## config.mk

```make
export PLATFORM = asap7
export DESIGN_NAME = id_ex_hazard_reg
export DESIGN_NICKNAME = d
export VERILOG_FILES = /design/src/rtl/id_ex_hazard_reg.sv
export SDC_FILE = /design/constraint.sdc
export NUM_CORES = 1
export LEC_CHECK = 0
export BUFFER_PORTS_ARGS = -buffer_cell BUFx2_ASAP7_75t_R
export CORE_AREA = 2 2 17.2 17.4
export CORNER = BC
export CTS_CLUSTER_DIAMETER = 10
export DETAILED_ROUTE_END_ITERATION = 6
export DIE_AREA = 0 0 19.2 19.4
export HOLD_SLACK_MARGIN = 3.0
export PLACE_DENSITY = 0.78
export SETUP_SLACK_MARGIN = 20.0
export SYNTH_ARGS = -nofsm -noshare
export SYNTH_HDL_FRONTEND = slang
export SYNTH_SLANG_ARGS = --single-unit
```

## constraint.sdc

```tcl
# times in ps, capacitances in fF
create_clock -name clk -period 201 [get_ports clk]
set_clock_uncertainty 5 [all_clocks]
set_input_delay 20.1 -clock clk [delete_from_list [all_inputs] [get_ports clk]]
set_output_delay 20.1 -clock clk [all_outputs]
set_load 2 [all_outputs]
```

## src/rtl/id_ex_hazard_reg.sv

```systemverilog
// ID/EX pipeline register with load-use bubble insertion, branch flush and dmem-busy freeze.
// Latency: 1 cycle ID->EX; stall_pc/stall_ifid/flush_ifid are combinational in the same cycle.
// Backpressure: dmem_busy freezes ID/EX and stalls the front end; HAZARD_PERF_EN adds perf counters.
`ifndef RS_WIDTH
`define RS_WIDTH 5
`endif

module id_ex_hazard_reg #(
    parameter int XLEN = 32,
    parameter int RS_W = `RS_WIDTH
) (
    input  logic            clk,
    input  logic            rst,
    input  logic            valid_id,
    input  logic [RS_W-1:0] rs1_id,
    input  logic [RS_W-1:0] rs2_id,
    input  logic [RS_W-1:0] rd_id,
    input  logic            use_rs1_id,
    input  logic            use_rs2_id,
    input  logic [XLEN-1:0] rs1_data_id,
    input  logic [XLEN-1:0] rs2_data_id,
    input  logic [XLEN-1:0] imm_id,
    input  logic [XLEN-1:0] pc_id,
    input  logic            regwrite_id,
    input  logic            memread_id,
    input  logic            memwrite_id,
    input  logic            memtoreg_id,
    input  logic            alusrc_id,
    input  logic [3:0]      aluop_id,
    input  logic            branch_taken_ex,
    input  logic            dmem_busy,
    output logic            stall_pc,
    output logic            stall_ifid,
    output logic            flush_ifid,
    output logic            valid_ex,
    output logic [RS_W-1:0] rs1_ex,
    output logic [RS_W-1:0] rs2_ex,
    output logic [RS_W-1:0] rd_ex,
    output logic [XLEN-1:0] rs1_data_ex,
    output logic [XLEN-1:0] rs2_data_ex,
    output logic [XLEN-1:0] imm_ex,
    output logic [XLEN-1:0] pc_ex,
    output logic            regwrite_ex,
    output logic            memread_ex,
    output logic            memwrite_ex,
    output logic            memtoreg_ex,
    output logic            alusrc_ex,
    output logic [3:0]      aluop_ex
`ifdef HAZARD_PERF_EN
    ,
    output logic [31:0]     loaduse_cnt,
    output logic [31:0]     flush_cnt
`endif
);

    typedef struct packed {
        logic            valid;
        logic [RS_W-1:0] rs1;
        logic [RS_W-1:0] rs2;
        logic [RS_W-1:0] rd;
        logic [XLEN-1:0] rs1_data;
        logic [XLEN-1:0] rs2_data;
        logic [XLEN-1:0] imm;
        logic [XLEN-1:0] pc;
        logic            regwrite;
        logic            memread;
        logic            memwrite;
        logic            memtoreg;
        logic            alusrc;
        logic [3:0]      aluop;
    } idex_t;

    typedef enum logic [1:0] {
        RUN    = 2'd0,
        BUBBLE = 2'd1,
        HOLD   = 2'd2
    } state_e;

    idex_t  ex_q, ex_d, id_pkt;
    state_e state_q, state_d;
    logic   lu, do_hold, do_flush, do_bubble;

    assign id_pkt = '{valid: valid_id, rs1: rs1_id, rs2: rs2_id, rd: rd_id,
                      rs1_data: rs1_data_id, rs2_data: rs2_data_id, imm: imm_id, pc: pc_id,
                      regwrite: regwrite_id, memread: memread_id, memwrite: memwrite_id,
                      memtoreg: memtoreg_id, alusrc: alusrc_id, aluop: aluop_id};

    // Load in EX whose destination is read by the instruction in ID; x0 never conflicts.
    assign lu = ex_q.valid && ex_q.memread && (ex_q.rd != '0) && valid_id &&
                ((use_rs1_id && (rs1_id == ex_q.rd)) || (use_rs2_id && (rs2_id == ex_q.rd)));

    assign do_hold   = dmem_busy;
    assign do_flush  = !dmem_busy && branch_taken_ex;
    assign do_bubble = !dmem_busy && !branch_taken_ex && lu;

    assign stall_pc   = rst && (do_hold || do_bubble);
    assign stall_ifid = rst && (do_hold || do_bubble);
    assign flush_ifid = rst && do_flush;

    always_comb begin
        ex_d = ex_q;
        if (do_hold) begin
            ex_d = ex_q;
        end else if (do_flush || do_bubble) begin
            ex_d = '0;
        end else begin
            ex_d = id_pkt;
        end
    end

    // State only tracks what happened; the datapath never looks at it.
    always_comb begin
        state_d = RUN;
        if (dmem_busy) begin
            state_d = HOLD;
        end else if (do_bubble) begin
            state_d = BUBBLE;
        end
    end

    always_ff @(posedge clk or negedge rst) begin
        if (!rst) begin
            ex_q    <= '0;
            state_q <= RUN;
        end else begin
            ex_q    <= ex_d;
            state_q <= state_d;
        end
    end

    assign valid_ex    = ex_q.valid;
    assign rs1_ex      = ex_q.rs1;
    assign rs2_ex      = ex_q.rs2;
    assign rd_ex       = ex_q.rd;
    assign rs1_data_ex = ex_q.rs1_data;
    assign rs2_data_ex = ex_q.rs2_data;
    assign imm_ex      = ex_q.imm;
    assign pc_ex       = ex_q.pc;
    assign regwrite_ex = ex_q.regwrite;
    assign memread_ex  = ex_q.memread;
    assign memwrite_ex = ex_q.memwrite;
    assign memtoreg_ex = ex_q.memtoreg;
    assign alusrc_ex   = ex_q.alusrc;
    assign aluop_ex    = ex_q.aluop;

`ifdef HAZARD_PERF_EN
    logic [31:0] loaduse_cnt_q, loaduse_cnt_d;
    logic [31:0] flush_cnt_q, flush_cnt_d;

    // Saturating; busy cycles never reach the increment because do_bubble/do_flush exclude them.
    always_comb begin
        loaduse_cnt_d = loaduse_cnt_q;
        flush_cnt_d   = flush_cnt_q;
        if (do_bubble && (loaduse_cnt_q != 32'hFFFF_FFFF)) begin
            loaduse_cnt_d = loaduse_cnt_q + 32'd1;
        end
        if (do_flush && (flush_cnt_q != 32'hFFFF_FFFF)) begin
            flush_cnt_d = flush_cnt_q + 32'd1;
        end
    end

    always_ff @(posedge clk or negedge rst) begin
        if (!rst) begin
            loaduse_cnt_q <= '0;
            flush_cnt_q   <= '0;
        end else begin
            loaduse_cnt_q <= loaduse_cnt_d;
            flush_cnt_q   <= flush_cnt_d;
        end
    end

    assign loaduse_cnt = loaduse_cnt_q;
    assign flush_cnt   = flush_cnt_q;
`endif

endmodule

```

## asap7_excerpts/config.mk

```make
# From asap7/config.mk (excerpt)
# The design's config.mk overrides what is set with ?=.
export DONT_USE_CELLS          = *x1p*_ASAP7* *xp*_ASAP7*
export DONT_USE_CELLS          += SDF* ICG*
export IO_PLACER_H             ?= M4
export IO_PLACER_V             ?= M5
export PLACE_DENSITY ?= 0.60
export MIN_ROUTING_LAYER       ?= M2
export MIN_CLK_ROUTING_LAYER   ?= M4
export MAX_ROUTING_LAYER       ?= M7
```

## asap7_excerpts/tech.lef

```lef
# From asap7/lef/asap7_tech_1x_201209.lef (excerpt)
LAYER M2
  TYPE ROUTING ;
  DIRECTION HORIZONTAL ;
  WIDTH 0.018 ;
  PITCH 0.045 0.036 ;
END M2
LAYER M3
  TYPE ROUTING ;
  DIRECTION VERTICAL ;
  PITCH 0.036 ;
  WIDTH 0.018 ;
END M3
LAYER M4
  TYPE ROUTING ;
  DIRECTION HORIZONTAL ;
  PITCH 0.048 ;
  WIDTH 0.024 ;
END M4
LAYER M5
  TYPE ROUTING ;
  DIRECTION VERTICAL ;
  PITCH 0.048 ;
  WIDTH 0.024 ;
END M5
LAYER M6
  TYPE ROUTING ;
  DIRECTION HORIZONTAL ;
  PITCH 0.064 ;
  WIDTH 0.032 ;
END M6
LAYER M7
  TYPE ROUTING ;
  DIRECTION VERTICAL ;
  PITCH 0.064 ;
  WIDTH 0.032 ;
  TYPE ROUTING ;
  DIRECTION VERTICAL ;
END M7
# From asap7/lef/asap7sc7p5t_28_R_1x_220121a.lef (excerpt)
SITE asap7sc7p5t
  CLASS CORE ;
  SIZE 0.054 BY 0.270 ;
END asap7sc7p5t
```

## asap7_excerpts/setRC.tcl

```tcl
# From asap7/setRC.tcl (excerpt)
# kohm/um and fF/um, for estimates until the routed wires are extracted.
set_layer_rc -layer M2 -resistance 4.62311E-02 -capacitance 1.84542E-01
set_layer_rc -layer M3 -resistance 3.63251E-02 -capacitance 1.53955E-01
set_layer_rc -layer M4 -resistance 2.03083E-02 -capacitance 1.89434E-01
set_layer_rc -layer M5 -resistance 1.93005E-02 -capacitance 1.71593E-01
set_layer_rc -layer M6 -resistance 1.18619E-02 -capacitance 1.76146E-01
set_layer_rc -layer M7 -resistance 1.25311E-02 -capacitance 1.47030E-01
set_wire_rc -signal -resistance 3.23151E-02 -capacitance 1.73323E-01
set_wire_rc -clock -resistance 5.13971E-02 -capacitance 1.44549E-01
```

## asap7_excerpts/cells.lib

```liberty
/* Excerpt of the cell library that the flow read, with its values unchanged. It holds, for a
   selection of cell families, the type with the most total area after synthesis of run 1. Some
   cells of the worst setup path after synthesis of run 1 are included. Delay tables are given for
   some arcs of that path, cut to the rows and columns near its slews and loads. Of an arc's
   conditions, only those that set its delay on the path are kept. Units and nominal conditions, the
   same in each file, are given once. Everything else is left out. */
/* asap7/lib/NLDM/asap7sc7p5t_AO_RVT_FF_nldm_211120.lib.gz */
library (asap7sc7p5t_AO_RVT_FF_nldm_211120) {
  delay_model : table_lookup;
  capacitive_load_unit (1,ff);
  leakage_power_unit : "1pW";
  time_unit : "1ps";
  voltage_unit : "1V";
  nom_temperature : 0;
  nom_voltage : 0.77;
  operating_conditions (PVT_0P77V_0C) {
    process : 1;
    temperature : 0;
    voltage : 0.77;
  }
  cell (AO32x1_ASAP7_75t_R) {
    area : 0.11664;
    leakage_power () {
      value : 81.0493;
    }
    pin (Y) {
      direction : output;
      function : "(A1 * A2 * A3) + (B1 * B2)";
      max_capacitance : 46.08;
    }
    pin (A1) {
      direction : input;
      capacitance : 0.555933;
      rise_capacitance : 0.551033;
      fall_capacitance : 0.555933;
    }
    pin (A2) {
      direction : input;
      capacitance : 0.469737;
      rise_capacitance : 0.469737;
      fall_capacitance : 0.466388;
    }
    pin (A3) {
      direction : input;
      capacitance : 0.517448;
      rise_capacitance : 0.517448;
      fall_capacitance : 0.513832;
    }
    pin (B1) {
      direction : input;
      capacitance : 0.485909;
      rise_capacitance : 0.485159;
      fall_capacitance : 0.485909;
    }
    pin (B2) {
      direction : input;
      capacitance : 0.443089;
      rise_capacitance : 0.443089;
      fall_capacitance : 0.437955;
    }
  }
}
/* asap7/lib/NLDM/asap7sc7p5t_INVBUF_RVT_FF_nldm_220122.lib.gz */
library (asap7sc7p5t_INVBUF_RVT_FF_nldm_211120) {
  lu_table_template (delay_template_7x7_x1) {
    variable_1 : input_net_transition;
    variable_2 : total_output_net_capacitance;
  }
  cell (BUFx2_ASAP7_75t_R) {
    area : 0.0729;
    leakage_power () {
      value : 86.9786;
    }
    pin (Y) {
      direction : output;
      function : "A";
      max_capacitance : 92.16;
      timing () {
        related_pin : "A";
        timing_sense : positive_unate;
        timing_type : combinational;
        cell_rise (delay_template_7x7_x1) {
          index_1 ("20, 40, 80");
          index_2 ("1.44, 2.88, 5.76");
          values ( \
            "17.1077, 19.4002, 23.4934", \
            "20.8177, 23.184, 27.2907", \
            "25.6039, 28.1015, 32.3042" \
          );
        }
        cell_fall (delay_template_7x7_x1) {
          index_1 ("5, 10, 20");
          index_2 ("2.88, 5.76, 11.52, 23.04");
          values ( \
            "15.6055, 19.421, 26.363, 39.8217", \
            "17.2451, 21.0313, 27.9712, 41.4448", \
            "20.3794, 24.1683, 31.066, 44.5322" \
          );
        }
      }
    }
    pin (A) {
      direction : input;
      capacitance : 0.577042;
      rise_capacitance : 0.577042;
      fall_capacitance : 0.576706;
    }
  }
  cell (INVx1_ASAP7_75t_R) {
    area : 0.04374;
    leakage_power () {
      value : 32.6162;
    }
    pin (Y) {
      direction : output;
      function : "!A";
      max_capacitance : 46.08;
    }
    pin (A) {
      direction : input;
      capacitance : 0.683716;
      rise_capacitance : 0.683678;
      fall_capacitance : 0.683716;
    }
  }
}
/* asap7/lib/NLDM/asap7sc7p5t_OA_RVT_FF_nldm_211120.lib.gz */
library (asap7sc7p5t_OA_RVT_FF_nldm_211120) {
  lu_table_template (delay_template_7x7_x1) {
    variable_1 : input_net_transition;
    variable_2 : total_output_net_capacitance;
  }
  cell (OAI22x1_ASAP7_75t_R) {
    area : 0.1458;
    pin (Y) {
      direction : output;
      function : "(!A1 * !A2) + (!B1 * !B2)";
      max_capacitance : 46.08;
      timing () {
        related_pin : "B2";
        timing_sense : negative_unate;
        timing_type : combinational;
        when : "(A1 * A2 * !B1)";
        cell_rise (delay_template_7x7_x1) {
          index_1 ("5, 10");
          index_2 ("1.44, 2.88");
          values ( \
            "10.9648, 14.7041", \
            "12.4544, 16.2053" \
          );
        }
      }
    }
    pin (A1) {
      direction : input;
      capacitance : 1.19764;
      rise_capacitance : 1.18129;
      fall_capacitance : 1.19764;
    }
    pin (A2) {
      direction : input;
      capacitance : 1.33519;
      rise_capacitance : 1.33519;
      fall_capacitance : 1.33423;
    }
    pin (B1) {
      direction : input;
      capacitance : 1.10439;
      rise_capacitance : 1.10301;
      fall_capacitance : 1.10439;
    }
    pin (B2) {
      direction : input;
      capacitance : 1.24926;
      rise_capacitance : 1.24926;
      fall_capacitance : 1.23281;
    }
  }
}
/* asap7/lib/NLDM/asap7sc7p5t_SIMPLE_RVT_FF_nldm_211120.lib.gz */
library (asap7sc7p5t_SIMPLE_RVT_FF_nldm_250407) {
  lu_table_template (delay_template_7x7) {
    variable_1 : input_net_transition;
    variable_2 : total_output_net_capacitance;
  }
  cell (AND5x1_ASAP7_75t_R) {
    area : 0.11664;
    pin (Y) {
      direction : output;
      function : "(A * B * C * D * E)";
      max_capacitance : 368.64;
      timing () {
        related_pin : "E";
        timing_sense : positive_unate;
        timing_type : combinational;
        cell_fall (delay_template_7x7) {
          index_1 ("20, 40, 80");
          index_2 ("5.76, 11.52");
          values ( \
            "34.0795, 47.5632", \
            "39.9215, 53.4149", \
            "48.3231, 61.8592" \
          );
        }
      }
    }
    pin (A) {
      direction : input;
      capacitance : 0.565781;
      rise_capacitance : 0.563914;
      fall_capacitance : 0.565781;
    }
    pin (B) {
      direction : input;
      capacitance : 0.521039;
      rise_capacitance : 0.521039;
      fall_capacitance : 0.510908;
    }
    pin (C) {
      direction : input;
      capacitance : 0.519626;
      rise_capacitance : 0.519626;
      fall_capacitance : 0.508592;
    }
    pin (D) {
      direction : input;
      capacitance : 0.519304;
      rise_capacitance : 0.519304;
      fall_capacitance : 0.507665;
    }
    pin (E) {
      direction : input;
      capacitance : 0.560405;
      rise_capacitance : 0.560405;
      fall_capacitance : 0.547897;
    }
  }
  cell (OR2x2_ASAP7_75t_R) {
    area : 0.08748;
    pin (Y) {
      direction : output;
      function : "(A) + (B)";
      max_capacitance : 92.16;
      timing () {
        related_pin : "B";
        timing_sense : positive_unate;
        timing_type : combinational;
        cell_fall (delay_template_7x7) {
          index_1 ("5, 10, 20");
          index_2 ("1.44, 2.88");
          values ( \
            "16.225, 18.6723", \
            "17.7157, 20.1673", \
            "20.7449, 23.1828" \
          );
        }
      }
    }
    pin (A) {
      direction : input;
      capacitance : 0.574119;
      rise_capacitance : 0.561511;
      fall_capacitance : 0.574119;
    }
    pin (B) {
      direction : input;
      capacitance : 0.572042;
      rise_capacitance : 0.572042;
      fall_capacitance : 0.571471;
    }
  }
  cell (OR3x1_ASAP7_75t_R) {
    area : 0.08748;
    pin (Y) {
      direction : output;
      function : "(A) + (B) + (C)";
      max_capacitance : 46.08;
      timing () {
        related_pin : "B";
        timing_sense : positive_unate;
        timing_type : combinational;
        cell_fall (delay_template_7x7) {
          index_1 ("5, 10");
          index_2 ("0.72, 1.44");
          values ( \
            "19.2169, 21.7814", \
            "20.2748, 22.8326" \
          );
        }
      }
    }
    pin (A) {
      direction : input;
      capacitance : 0.653695;
      rise_capacitance : 0.653695;
      fall_capacitance : 0.652467;
    }
    pin (B) {
      direction : input;
      capacitance : 0.613187;
      rise_capacitance : 0.60146;
      fall_capacitance : 0.613187;
    }
    pin (C) {
      direction : input;
      capacitance : 0.646268;
      rise_capacitance : 0.633163;
      fall_capacitance : 0.646268;
    }
  }
  cell (XOR2x2_ASAP7_75t_R) {
    area : 0.16038;
    cell_leakage_power : 157.72;
    leakage_power () {
      value : 157.72;
    }
    pin (Y) {
      direction : output;
      function : "(A * !B) + (!A * B)";
      max_capacitance : 92.16;
    }
    pin (A) {
      direction : input;
      capacitance : 0.995826;
      rise_capacitance : 0.918719;
      fall_capacitance : 0.995826;
    }
    pin (B) {
      direction : input;
      capacitance : 1.08174;
      rise_capacitance : 1.08174;
      fall_capacitance : 1.0752;
    }
  }
}
/* asap7/lib/NLDM/asap7sc7p5t_SEQ_RVT_FF_nldm_220123.lib */
library (asap7sc7p5t_SEQ_RVT_FF_nldm_220123) {
  lu_table_template (delay_template_7x7) {
    variable_1 : input_net_transition;
    variable_2 : total_output_net_capacitance;
  }
  cell (DFFASRHQNx1_ASAP7_75t_R) {
    area : 0.37908;
    leakage_power () {
      value : 190.671;
    }
    pin (QN) {
      direction : output;
      function : "IQN";
      max_capacitance : 46.08;
      timing () {
        related_pin : "CLK";
        timing_sense : non_unate;
        timing_type : rising_edge;
        cell_fall (delay_template_7x7) {
          index_1 ("5, 10, 20");
          index_2 ("2.88, 5.76, 11.52");
          values ( \
            "46.7566, 56.3899, 71.9257", \
            "48.2945, 57.9249, 73.4601", \
            "51.0991, 60.73, 76.2625" \
          );
        }
      }
    }
    pin (CLK) {
      direction : input;
      capacitance : 0.503152;
      rise_capacitance : 0.503152;
      fall_capacitance : 0.502958;
    }
    pin (D) {
      direction : input;
      capacitance : 0.623429;
      rise_capacitance : 0.623429;
      fall_capacitance : 0.620511;
    }
    pin (RESETN) {
      direction : input;
      capacitance : 0.802909;
      rise_capacitance : 0.802909;
      fall_capacitance : 0.800303;
    }
    pin (SETN) {
      direction : input;
      capacitance : 1.16446;
      rise_capacitance : 1.16211;
      fall_capacitance : 1.16446;
    }
    ff (IQN,IQNN) {
      clear : "!SETN";
      clocked_on : "CLK";
      next_state : "!D";
      preset : "!RESETN";
    }
  }
}
```

Word-level counts from Yosys, hierarchy flattened
Cells that the tools add are included.
- reductions and logical operators: 17
- equal/unequal tests: 2
- $lt $le $gt $ge: 0
- bitwise operators: 0
- shift-type cells: 0
- multiply operators: 0
- mux-type cells: 1
- $add $sub $neg: 0
- div/mod/pow operators: 0
- operators with widths (operator ; number):
    two-way mux 153 bit ; 1
    logical AND 1 bit ; 11
    == test 5 bit ; 2
    nonzero test 5 bit ; 1
    logical OR 1 bit ; 3
    zero test 1 bit ; 2
- register bits after elaboration: 153
- input port bits: 159
- memories: 0
- word-level logic and storage cells: 34
- output and inout port bits: 156
- memory bits (read-only): 0
- RAM bits: 0
- latch bits: 0

Depth between registers and ports, before layout
Gate-level depths: netlist of run 1.
- depth in word-level cells: 7
- gate-level depth with buffers: 8
- mapped depth without buffers: 4

Least setup slack after synthesis of run 1
OpenSTA, ideal clock, no wires.
- path kind: reg2out
- start: register ex_q (netlist bit rd_ex[3])
- end: output stall_pc
- path buffers: 4
- required time: 175.9 ps
- setup slack: -36.0 ps
- stages on the path, launching flop included: 9
- arrival time: 211.9 ps
- cells stage by stage: DFFASRHQNx1 AND5x1 OR3x1 BUFx2 BUFx2 BUFx2 OR2x2 OAI22x1 BUFx2
- word-level cells in the longest chain between the ends: 7
- elaborated cells on any way between the ends: 12
- classes of those cells: eq/ne: 2; reduce/logical: 10
- ends and longest elaborated chain (element ; RTL line ; source):
    from (decl) ; 79 ; idex_t ex_q, ex_d, id_pkt;
    from (signal assigned) ; 123 ; ex_q <= '0;
    from (signal assigned) ; 126 ; ex_q <= ex_d;
    == test 5 bit or nonzero test 5 bit (tied branches) ; 90, 89 ;
    logical AND 1 bit (on tied branches) ; 90, 89 ;
    logical OR 1 bit or logical AND 1 bit (tied branches) ; 90, 89 ;
    logical AND 1 bit (*) ; 89 ; assign lu = ex_q.valid && ex_q.memread && (ex_q.rd != '0) && valid_id &&
    logical AND 1 bit (*) ; 94 ; assign do_bubble = !dmem_busy && !branch_taken_ex && lu;
    logical OR 1 bit (*) ; - ;
    logical AND 1 bit (*) ; - ;
    to (decl) ; 32 ; output logic stall_pc,
Mark *: on every way between the ends. The rest lies on a longest branch, timed or not.

Final worst setup path of run 1
- start: register ex_q (netlist bit rd_ex[2])
- end: output stall_pc
- word-level cells in the longest chain between the ends: 7
- elaborated cells on any way between the ends: 12
- classes of those cells: eq/ne: 2; reduce/logical: 10
- ends and longest elaborated chain (element ; RTL line ; source):
    == test 5 bit or nonzero test 5 bit (tied branches) ; 90, 89 ;
    logical AND 1 bit (on tied branches) ; 90, 89 ;
    logical OR 1 bit or logical AND 1 bit (tied branches) ; 90, 89 ;
    logical AND 1 bit (*) ; 89 ;
    logical AND 1 bit (*) ; 94 ;
    logical OR 1 bit (*) ; 96 ; assign stall_pc = rst && (do_hold || do_bubble);
    logical AND 1 bit (*) ; 96 ;
Marks and branches as above.

The excerpt's cells in the synthesized netlist of run 1
- instances and area (cell type ; number ; area (µm²)):
    DFFASRHQNx1 ; 153 ; 57.999
    AO32x1 ; 152 ; 17.729
    INVx1 ; 156 ; 6.823
    BUFx2 ; 64 ; 4.666
    XOR2x2 ; 5 ; 0.802
    OR2x2 ; 3 ; 0.262
    AND5x1 ; 2 ; 0.233
    OAI22x1 ; 1 ; 0.146
    OR3x1 ; 1 ; 0.087
    types not in the excerpt (15) ; 171 ; 15.513
    all cells ; 708 ; 104.262

Cell delays on the worst setup path before layout of run 1
OpenSTA, ideal clock, no wires.
- path kind: reg2out
- clock arrival at the launching flip-flop: 0.0 ps
- arcs (cell type ; arc ; edge in and out ; slew at the input (ps) ; fanout ; load (fF) ; cell delay (ps) ; arrival at the output (ps)):
    DFFASRHQNx1 ; CLK -> QN ; rise -> fall ; 0.0 ; 4 ; 3.92 ; 48.7 ; 48.7
    AND5x1 ; E -> Y ; fall -> fall ; 31.7 ; 1 ; 0.61 ; 25.5 ; 74.1
    OR3x1 ; B -> Y ; fall -> fall ; 6.6 ; 1 ; 0.58 ; 19.0 ; 93.2
    BUFx2 ; A -> Y ; fall -> fall ; 7.8 ; 10 ; 5.77 ; 20.3 ; 113.5
    BUFx2 ; A -> Y ; fall -> fall ; 17.3 ; 10 ; 5.52 ; 23.0 ; 136.5
    BUFx2 ; A -> Y ; fall -> fall ; 16.8 ; 10 ; 5.25 ; 22.5 ; 159.0
    OR2x2 ; B -> Y ; fall -> fall ; 16.2 ; 1 ; 1.23 ; 19.2 ; 178.3
    OAI22x1 ; B2 -> Y ; fall -> rise ; 7.6 ; 2 ; 2.58 ; 14.7 ; 193.0
    BUFx2 ; A -> Y ; rise -> rise ; 25.2 ; 1 ; 2.00 ; 19.0 ; 211.9
- arrival time: 211.9 ps
- required time: 175.9 ps
- setup slack: -36.0 ps

==> impl_metrics.tcl, run 1 <==
set metrics [dict create \
    synth_top_area_share 0.556 \
    finalCritPeriodShare 1.30 \
    crit_start "rd_ex[2]" \
    cts_tree "done" \
    wl_per_cell_um 2.68 \
    synthAdderAreaFrac 0 \
    hold_viol 8 \
    grt-ovfl-total 0 \
    fin_nets 1947 \
    area_delta_synth_final_pct 84.7 \
    core_um2 229 \
    fp.dieArea_um2 372 \
    drv_slew 0 \
    yosys-top-cells-area "DFFASRHQNx1 56%, AO32x1 17%, AO21x1 13%" \
    clkTransAtPathRegs_ps 13 \
    cts.sinks 153 \
    post_synth_and_or_nand_nor_area_fraction 0.0109 \
    wl_mm 5.13 \
    grt_max_degree 123 \
    drv_cap 0 \
    layout_commonest_cell "BUFx2" \
    fin_area_um2 193 \
    htreeDepth 4 \
    fin_ws_ps -59.9 \
    clk_path_buf_depth 2 \
    endpoint_kind "primary output" \
    hold_ws_ps -27.4 \
    ir_drop_uv 7160 \
    cp.required_ps 176 \
    die_x_um 19.2 \
    worstHoldStart "rs1_id[2]" \
    status "finished, violations left" \
    root_buffer "BUFx4" \
    antenna_left 0 \
    power_density_nw_per_um2 18000 \
    nFillCells 748 \
    r2r_end "imm_ex[0]" \
    synth-seq-cells 153 \
    cts_made_buffers 17 \
    gp_congestion 0.573 \
    synth_top_area_cell "DFFASRHQNx1" \
    diodes 0 \
    slew_headroom 0.404 \
    start_kind "flip-flop" \
    synth_comb_area_leader "compound AO/OA/AOI/OAI gates" \
    dpl_cell_area_um2 136 \
    initial_core_util 0.456 \
    violations "hold timing, setup timing" \
    reg2reg_setup_slack_ps -40 \
    ys_warn_count 1 \
    fin_tns_setup_ps -5061 \
    remaining_drc_errors 0 \
    synth_xor_area_frac 0.0127 \
    arrival_ps 236 \
    layout_common_cells "894 x BUFx2, 153 x INVx1, 153 x DFFASRHQNx1, 153 x TIEHIx1" \
    num_io_pins 315 \
    routed_via_density 7.13 \
    grt_use_total 0.117 \
    layout-drive-gt1-share 0.569 \
    ys_seq_area_frac 0.556 \
    drt_iter0_drc 464 \
    num_rows 56 \
    dpl_worst_slack_ps -2.88 \
    worstSetupPathType "flip-flop to primary output" \
    cp-endpoint "stall_pc" \
    hpwl_mm 2.38 \
    ff2ff_path_depth 10 \
    netlist_area_um2 104 \
    dr_total_vias 13600 \
    p_leak_uw 0.0946 \
    die_h_um 19.4 \
    synth_compound_area_frac 0.307 \
    syn_avg_cell_area_um2 0.147 \
    synth_cell_type_count 24 \
    r2r_start "rd_ex[2]" \
    rsz0062_at_grt "yes" \
    max_slew.worst_pin.slew_ps 191 \
    netlist_instances 708 \
    clkLatencyLatePin_ps 63 \
    hp-class "primary input to flip-flop" \
    grt_pass1_vias 9889 \
    dr.pass1.iters 5 \
    cp_max_fo 3 \
    grt_first_pass_wirelength_mm 5.58 \
    finalSetupViolCount 154 \
    max_freq_mhz 3830 \
    portBuffers 314 \
    layout_min_cycle_time_ps 261 \
]
-- metal layers --
metal | GRT usage | up-vias | wire length (um)
M7 | 0 | - | 24
M6 | 0 | 12 | 2
M5 | 0.0388 | 12 | 377
M4 | 0.0744 | 373 | 863
M3 | 0.237 | 1902 | 2620
M2 | 0.225 | 6800 | 1240
M1 | - | 4547 | -
-- report_power, final --
| group | leakage [uW] | total, uW | switching, uW | internal [uW] |
|---|---|---|---|---|
| clock network | 0.00439 | 1080 | 515 | 563 |
| registers | 0.0176 | 1130 | 56.1 | 1080 |
| logic | 0.0727 | 1250 | 585 | 666 |
-- critical path, stage by stage (launching register included) --
cell and delay [ps]:
DFFASRHQNx1 48, BUFx3 19, XOR2x2 23, AND4x1 23, BUFx3 15, AOI22x1 10, OAI22x1 16, BUFx3 18
-- flip-flops by register name, summed over array words and instances (netlist names) --
register,flops
rs1_ex,5
imm_ex,32
rd_ex,5
memread_ex,1
rs2_ex,5
valid_ex,1
regwrite_ex,1
pc_ex,32
aluop_ex,4
rs1_data_ex,32
alusrc_ex,1
rs2_data_ex,32
memtoreg_ex,1
memwrite_ex,1
-- synthesized netlist by cell type --
library cell    n
TIEHIx1         1
AND5x1          2
OA211x2         1
INVx1         156
BUFx2          64
OAI21x1         1
OR2x2           3
AND3x1          1
XOR2x2          5
OA21x2          1
NOR2x1          1
NAND2x1         1
BUFx3           3
OR3x1           1
AND2x2          1
AND4x1          1
AO21x1        152
AOI22x1         2
XOR2x1          3
OAI22x1         1
DFFASRHQNx1   153
AOI221x1        1
OR4x1           1
AO32x1        152
-- layout make-up --
class | instances | area, um^2 | area share
tap | 112 | 3.27 | 0.0170
clock buffer | 21 | 3.86 | 0.0201
sequential | 153 | 58.0 | 0.301
tie | 153 | 6.69 | 0.0347
timing repair buffer | 976 | 78.1 | 0.406
inverter | 156 | 6.87 | 0.0357
clock inverter | 11 | 1.24 | 0.00643
multi-input combinational | 331 | 34.5 | 0.179
-- stage by stage --
| stage | util | power (uW) | instances |
|---|---|---|---|
| floorplan | - | 1650 | 860 |
| global placement | 0.597 | 1980 | 1254 |
| detailed placement | 0.597 | 1990 | 1254 |
| finish | 0.843 | 3460 | 1913 |
| CTS | 0.733 | 3220 | 1585 |
| global route | 0.843 | 3530 | 1913 |
-- what timing repair did --
| action | 4_1_cts | 5_1_grt |
|---|---|---|
| pin swaps | 5 | 3 |
| endpoints found under the setup margin | 155 | 159 |
| hold buffers | 266 | 320 |
| gates resized for setup | 71 | 18 |
| setup buffers | 15 | 8 |
| gates cloned | 18 | 0 |
| hold endpoints to repair | 274 | 238 |
-- worst min path at each step --
stage                                end  cells past startpoint
final                          rs1_ex[2]                      2
after detailed placement       pc_ex[18]                      2
after global placement          pc_ex[0]                      2
after CTS                 rs2_data_ex[5]                      2
after global routing           rs1_ex[2]                      2
after floorplan              aluop_ex[0]                      0
-- cells by family after synthesis --
kind of cell,count (synthesis)
AO/OA/AOI/OAI,311
buffers and inverters,223
flip-flops,153
AND/OR/NAND/NOR,12
XOR/XNOR,8
other,1
Power figures use the tool's default switching activity.
==> run 2: changes to the inputs <==
CORE_AREA = 2 2 17.4 17.6   (was 2 2 17.2 17.4)
DIE_AREA = 0 0 19.4 19.6   (was 0 0 19.2 19.4)
PLACE_DENSITY = 0.76   (was 0.78)
==> run 2 against run 1 <==
Against the previous run:
- the run still ends with hold timing, setup timing unresolved
- die area rose by 2.1%
- hold slack improved by 20 ps
- setup slack better by 3.4 ps
- clock power hardly changed
==> impl_metrics.tcl, run 2 (synthesis results as in run 1) <==
set metrics [dict create \
    core_um2 236 \
    cp_max_fo 4 \
    violations "hold timing, setup timing" \
    fin_ws_ps -56.6 \
    gp_congestion 0.568 \
    status "finished, violations left" \
    critPathBufInv 2 \
    rsz0062_at_grt "yes" \
    hold_ws_ps -7.68 \
    fin_tns_setup_ps -3897 \
    p_leak_uw 0.0943 \
    finalNonFillerCells 1902 \
    power_density_nw_per_um2 17900 \
    layout_min_cycle_time_ps 258 \
    slowest_stage "DFFASRHQNx1" \
    grt_max_degree 154 \
    htreeDepth 4 \
    grt-ovfl-total 0 \
    busiest_layer "M3" \
    die_x_um 19.4 \
    wl_per_cell_um 2.49 \
    dr.pass1.iters 4 \
    drv_cap 0 \
    grt_pass1_vias 9862 \
    grt_first_pass_wirelength_mm 5.53 \
    ir_drop_uv 9010 \
    diodes 0 \
    antenna_left 0 \
    drv_slew 0 \
    cts_made_buffers 17 \
    globalRoutem3Util 0.223 \
    crit_chain "XOR2x2 -> AND4x1 -> BUFx3 -> AOI22x1 -> OAI22x1 -> BUFx3" \
    hp-class "primary input to flip-flop" \
    layout_commonest_cell "BUFx2" \
    post-place-cells 1257 \
    dpl_cell_area_um2 137 \
    area_delta_synth_final_pct 84.3 \
    clkLatencyLatePin_ps 64 \
    num_rows 57 \
    worstSetupPathType "flip-flop to primary output" \
    m2_usage 0.220 \
    num_io_pins 315 \
    clk_path_buf_depth 2 \
    clkTransAtPathRegs_ps 16 \
    remaining_drc_errors 0 \
    fin_area_um2 192 \
    max_stage_delay_ps 55 \
    dr_total_vias 13100 \
    layout_common_cells "890 x BUFx2, 153 x INVx1, 153 x DFFASRHQNx1, 153 x TIEHIx1" \
    layout-drive-gt1-share 0.565 \
    m4_usage 0.0720 \
    slew_headroom 0.273 \
    critical_path.top_delay_family "flip-flops" \
    hpwl_mm 2.33 \
    finalCritPeriodShare 1.28 \
    cts.sinks 153 \
    dpl_worst_slack_ps -5.75 \
    hold_viol 12 \
    cp.required_ps 176 \
    routed_via_density 6.88 \
    root_buffer "BUFx4" \
    portBuffers 314 \
    max_slew.worst_pin.slew_ps 233 \
    arrival_ps 232 \
    finalSetupViolCount 154 \
    cpMostUsedCell "BUFx3" \
    wl_mm 4.73 \
    fp.dieArea_um2 380 \
    die_h_um 19.6 \
    start_kind "flip-flop" \
    grt_use_total 0.112 \
    cts_tree "done" \
    max_freq_mhz 3880 \
    initial_core_util 0.442 \
    endpoint_kind "primary output" \
    fin_nets 1934 \
    drt_iter0_drc 515 \
]
-- run 2: cell types whose count changed in the layout (fill, tap and decap cells not counted) --
cell          before  now
BUFx8              2    0
CKINVDCx6p67       0    3
BUFx12f           21   22
BUFx6f            36   24
INVx4              5    2
BUFx3             27   26
INVx2              3    1
INVx3              1    3
INVx5              4    8
BUFx24             0    1
BUFx2            894  890
-- run 2: layout make-up --
type / instances / area, um^2
timing repair buffer: 963 / 76.9
clock buffer: 17 / 3.37
multi-input combinational: 331 / 34.5
tap: 114 / 3.32
tie: 153 / 6.69
fill: 820 / 43.9
inverter: 156 / 6.91
sequential: 153 / 58.0
clock inverter: 15 / 2.42
-- run 2: report_power, final --
group          switching, uW  internal, uW  total (uW)
registers               55.1          1080        1130
clock network            547           530        1080
logic                    566           657        1220
total                   1170          2260        3430
-- run 2: final timing paths --
check,start,end,slack (ps),cells past startpoint
setup reg to reg,rd_ex[2],imm_ex[11],-32,10
hold reg to reg,rs2_data_ex[26],rs2_data_ex[26],53,3
hold / removal,rs2_data_id[21],rs2_data_ex[21],-8,4
max in group asynchronous,rst,aluop_ex[1],104,6
min in group asynchronous,rst,rs1_data_ex[6],8,5
setup / recovery,rd_ex[3],stall_pc,-57,6
-- run 2: tightest hold or removal path: stages --
cell	delay (ps)
BUFx2	11
BUFx2	12
BUFx2	13
AO21x1	14
-- run 2: timing repair --
| action | in CTS | in global routing |
|---|---|---|
| cloned | 16 | 0 |
| setup endpoints to repair | 155 | 160 |
| pin swaps | 6 | 4 |
| hold buffers | 264 | 318 |
| endpoints found under the hold margin | 234 | 234 |
| setup buffers | 13 | 2 |
| gates resized for setup | 70 | 13 |
-- run 2: metal layers --
metal  routed length, um  share of wire
M2                  1210           0.26
M7                    20         0.0042
M5                   339          0.072
M3                  2390           0.51
M6                     1        0.00021
M4                   768           0.16
-- run 2: per-stage QoR --
| step | power (uW) | util |
|---|---|---|
| 5_1_grt | 3510 | 0.814 |
| 4_1_cts | 3230 | 0.713 |
| 2_1_floorplan | 1650 | - |
| 6_report | 3430 | 0.814 |
| 3_3_place_gp | 1980 | 0.580 |
| 3_5_place_dp | 1990 | 0.580 |
==> run 3: changes to the inputs <==
PLACE_DENSITY = 0.74   (was 0.76)
clock period = 270 ps   (was 201 ps; I/O delays follow)
==> run 3 against run 2 <==
Against the previous run:
- the flow now finishes without violations
- hold slack better by 13 ps
- sequential share of layout area up 3.2 points
- combinational power down 32%
- sequential power down 25%
- critical path depth up 1
==> impl_metrics.tcl, run 3 (synthesis results as in run 1) <==
set metrics [dict create \
    globalRoutem3Util 0.192 \
    initial_core_util 0.442 \
    clk_path_buf_depth 2 \
    grt_max_degree 151 \
    r2r_start "rd_ex[3]" \
    layout-drive-gt1-share 0.519 \
    fin_tns_setup_ps 0 \
    core_um2 236 \
    worstSetupPathType "flip-flop to flip-flop" \
    wl_mm 3.92 \
    hp-class "primary input to asynchronous set/reset pin" \
    root_buffer "BUFx4" \
    num_io_pins 315 \
    die_x_um 19.4 \
    routed_via_density 6.88 \
    endpoint_kind "flip-flop" \
    clkTransAtPathRegs_ps 15 \
    arrival_ps 318 \
    dr_total_vias 11900 \
    num_rows 57 \
    m4_usage 0.0648 \
    die_h_um 19.6 \
    reg2reg_setup_slack_ps 4 \
    cp-endpoint "rs2_data_ex[20]" \
    dr.pass1.iters 4 \
    grt_use_total 0.106 \
    fp.dieArea_um2 380 \
    clkLatencyLatePin_ps 65 \
    grt_pass1_vias 9581 \
    m2_usage 0.222 \
    fin_nets 1766 \
    hold_viol 0 \
    wl_per_cell_um 2.26 \
    diodes 0 \
    dpl_worst_slack_ps 44.3 \
    cp.required_ps 322 \
    crit_start "rd_ex[3]" \
    ff2ff_path_depth 7 \
    remaining_drc_errors 0 \
    start_kind "flip-flop" \
    rsz0062_at_grt "yes" \
    hpwl_mm 2.24 \
    drt_iter0_drc 513 \
    cts.sinks 153 \
    fin_ws_ps 4.34 \
    antenna_left 0 \
    area_delta_synth_final_pct 66.8 \
    drv_slew 0 \
    ir_drop_uv 7200 \
    max_freq_mhz 3760 \
    gp_congestion 0.554 \
    status "finished clean" \
    nFillCells 969 \
    p_leak_uw 0.0793 \
    layout_commonest_cell "BUFx2" \
    htreeDepth 4 \
    r2r_end "rs2_data_ex[20]" \
    power_density_nw_per_um2 14200 \
    max_slew.worst_pin.slew_ps 295 \
    layout_min_cycle_time_ps 266 \
    busiest_layer "M2" \
    portBuffers 314 \
    layout_common_cells "775 x BUFx2, 156 x INVx1, 153 x DFFASRHQNx1, 153 x TIEHIx1" \
    finalPower_uw 2470 \
    grt_first_pass_wirelength_mm 5.22 \
    cts_tree "done" \
    finalSetupViolCount 0 \
    cp_max_fo 59 \
    slew_headroom 0.0780 \
    grt-ovfl-total 0 \
    drv_cap 0 \
    finalCritPeriodShare 0.984 \
    cts_made_buffers 17 \
]
## run 3: worst min path at each step
stage,startpoint,cells after the start,to
floorplan,rst,0,aluop_ex[0]
global placement,pc_id[5],2,pc_ex[5]
detailed placement,imm_id[16],2,imm_ex[16]
CTS,rs1_data_id[30],2,rs1_data_ex[30]
global route,pc_id[14],5,pc_ex[14]
finish,rst,4,imm_ex[24]
## run 3: where the power goes
group | switching, uW | internal (uW) | total, uW | leakage, uW
combinational | 390 | 443 | 833 | 0.0573
clock | 367 | 427 | 794 | 0.00445
sequential | 38.6 | 803 | 842 | 0.0176
## run 3: repair_timing
item / in CTS / in global routing
endpoints found under the hold margin: 267 / 127
setup buffers: 2 / 3
pin swaps: 7 / 4
hold buffers: 255 / 207
resized for setup: 3 / 5
endpoints found under the setup margin: 2 / 91
## run 3: final cells by class
| cell class | count | area [um^2] | share of cell area |
|---|---|---|---|
| clock buffer | 21 | 3.92 | 0.0226 |
| timing repair buffer | 795 | 59.2 | 0.340 |
| clock inverter | 11 | 1.22 | 0.00704 |
| multi-input combinational | 331 | 34.7 | 0.200 |
| sequential | 153 | 58.0 | 0.334 |
| tap | 114 | 3.32 | 0.0191 |
| inverter | 156 | 6.82 | 0.0392 |
| tie | 153 | 6.69 | 0.0385 |
## run 3: per-layer routing
| metal | routed length [um] | vias to the layer above | share of wire |
|---|---|---|---|
| M7 | 0 | - | 0 |
| M6 | 0 | 0 | 0 |
| M5 | 215 | 0 | 0.055 |
| M4 | 724 | 201 | 0.18 |
| M3 | 1900 | 1480 | 0.49 |
| M2 | 1080 | 6061 | 0.28 |
| M1 | - | 4186 | - |
## run 3: through the flow
stage / hold WS (ps) / cell area [um^2] / instances / util
3_5_place_dp: 38.1 / 134 / 1235 / 0.569
4_1_cts: -28.5 / 158 / 1524 / 0.671
2_1_floorplan: 5.10 / 111 / 860 / -
5_1_grt: 3.57 / 174 / 1734 / 0.737
6_report: 5.21 / 174 / 1734 / 0.737
3_3_place_gp: 37.8 / 134 / 1235 / 0.569
## run 3: worst max-delay path, cell delays in order, from the launching register on
cell	delay, ps
DFFASRHQNx1	56
XOR2x2	30
AND4x1	24
BUFx3	15
AOI221x1	22
BUFx10	30
AO21x1	31
BUFx2	14
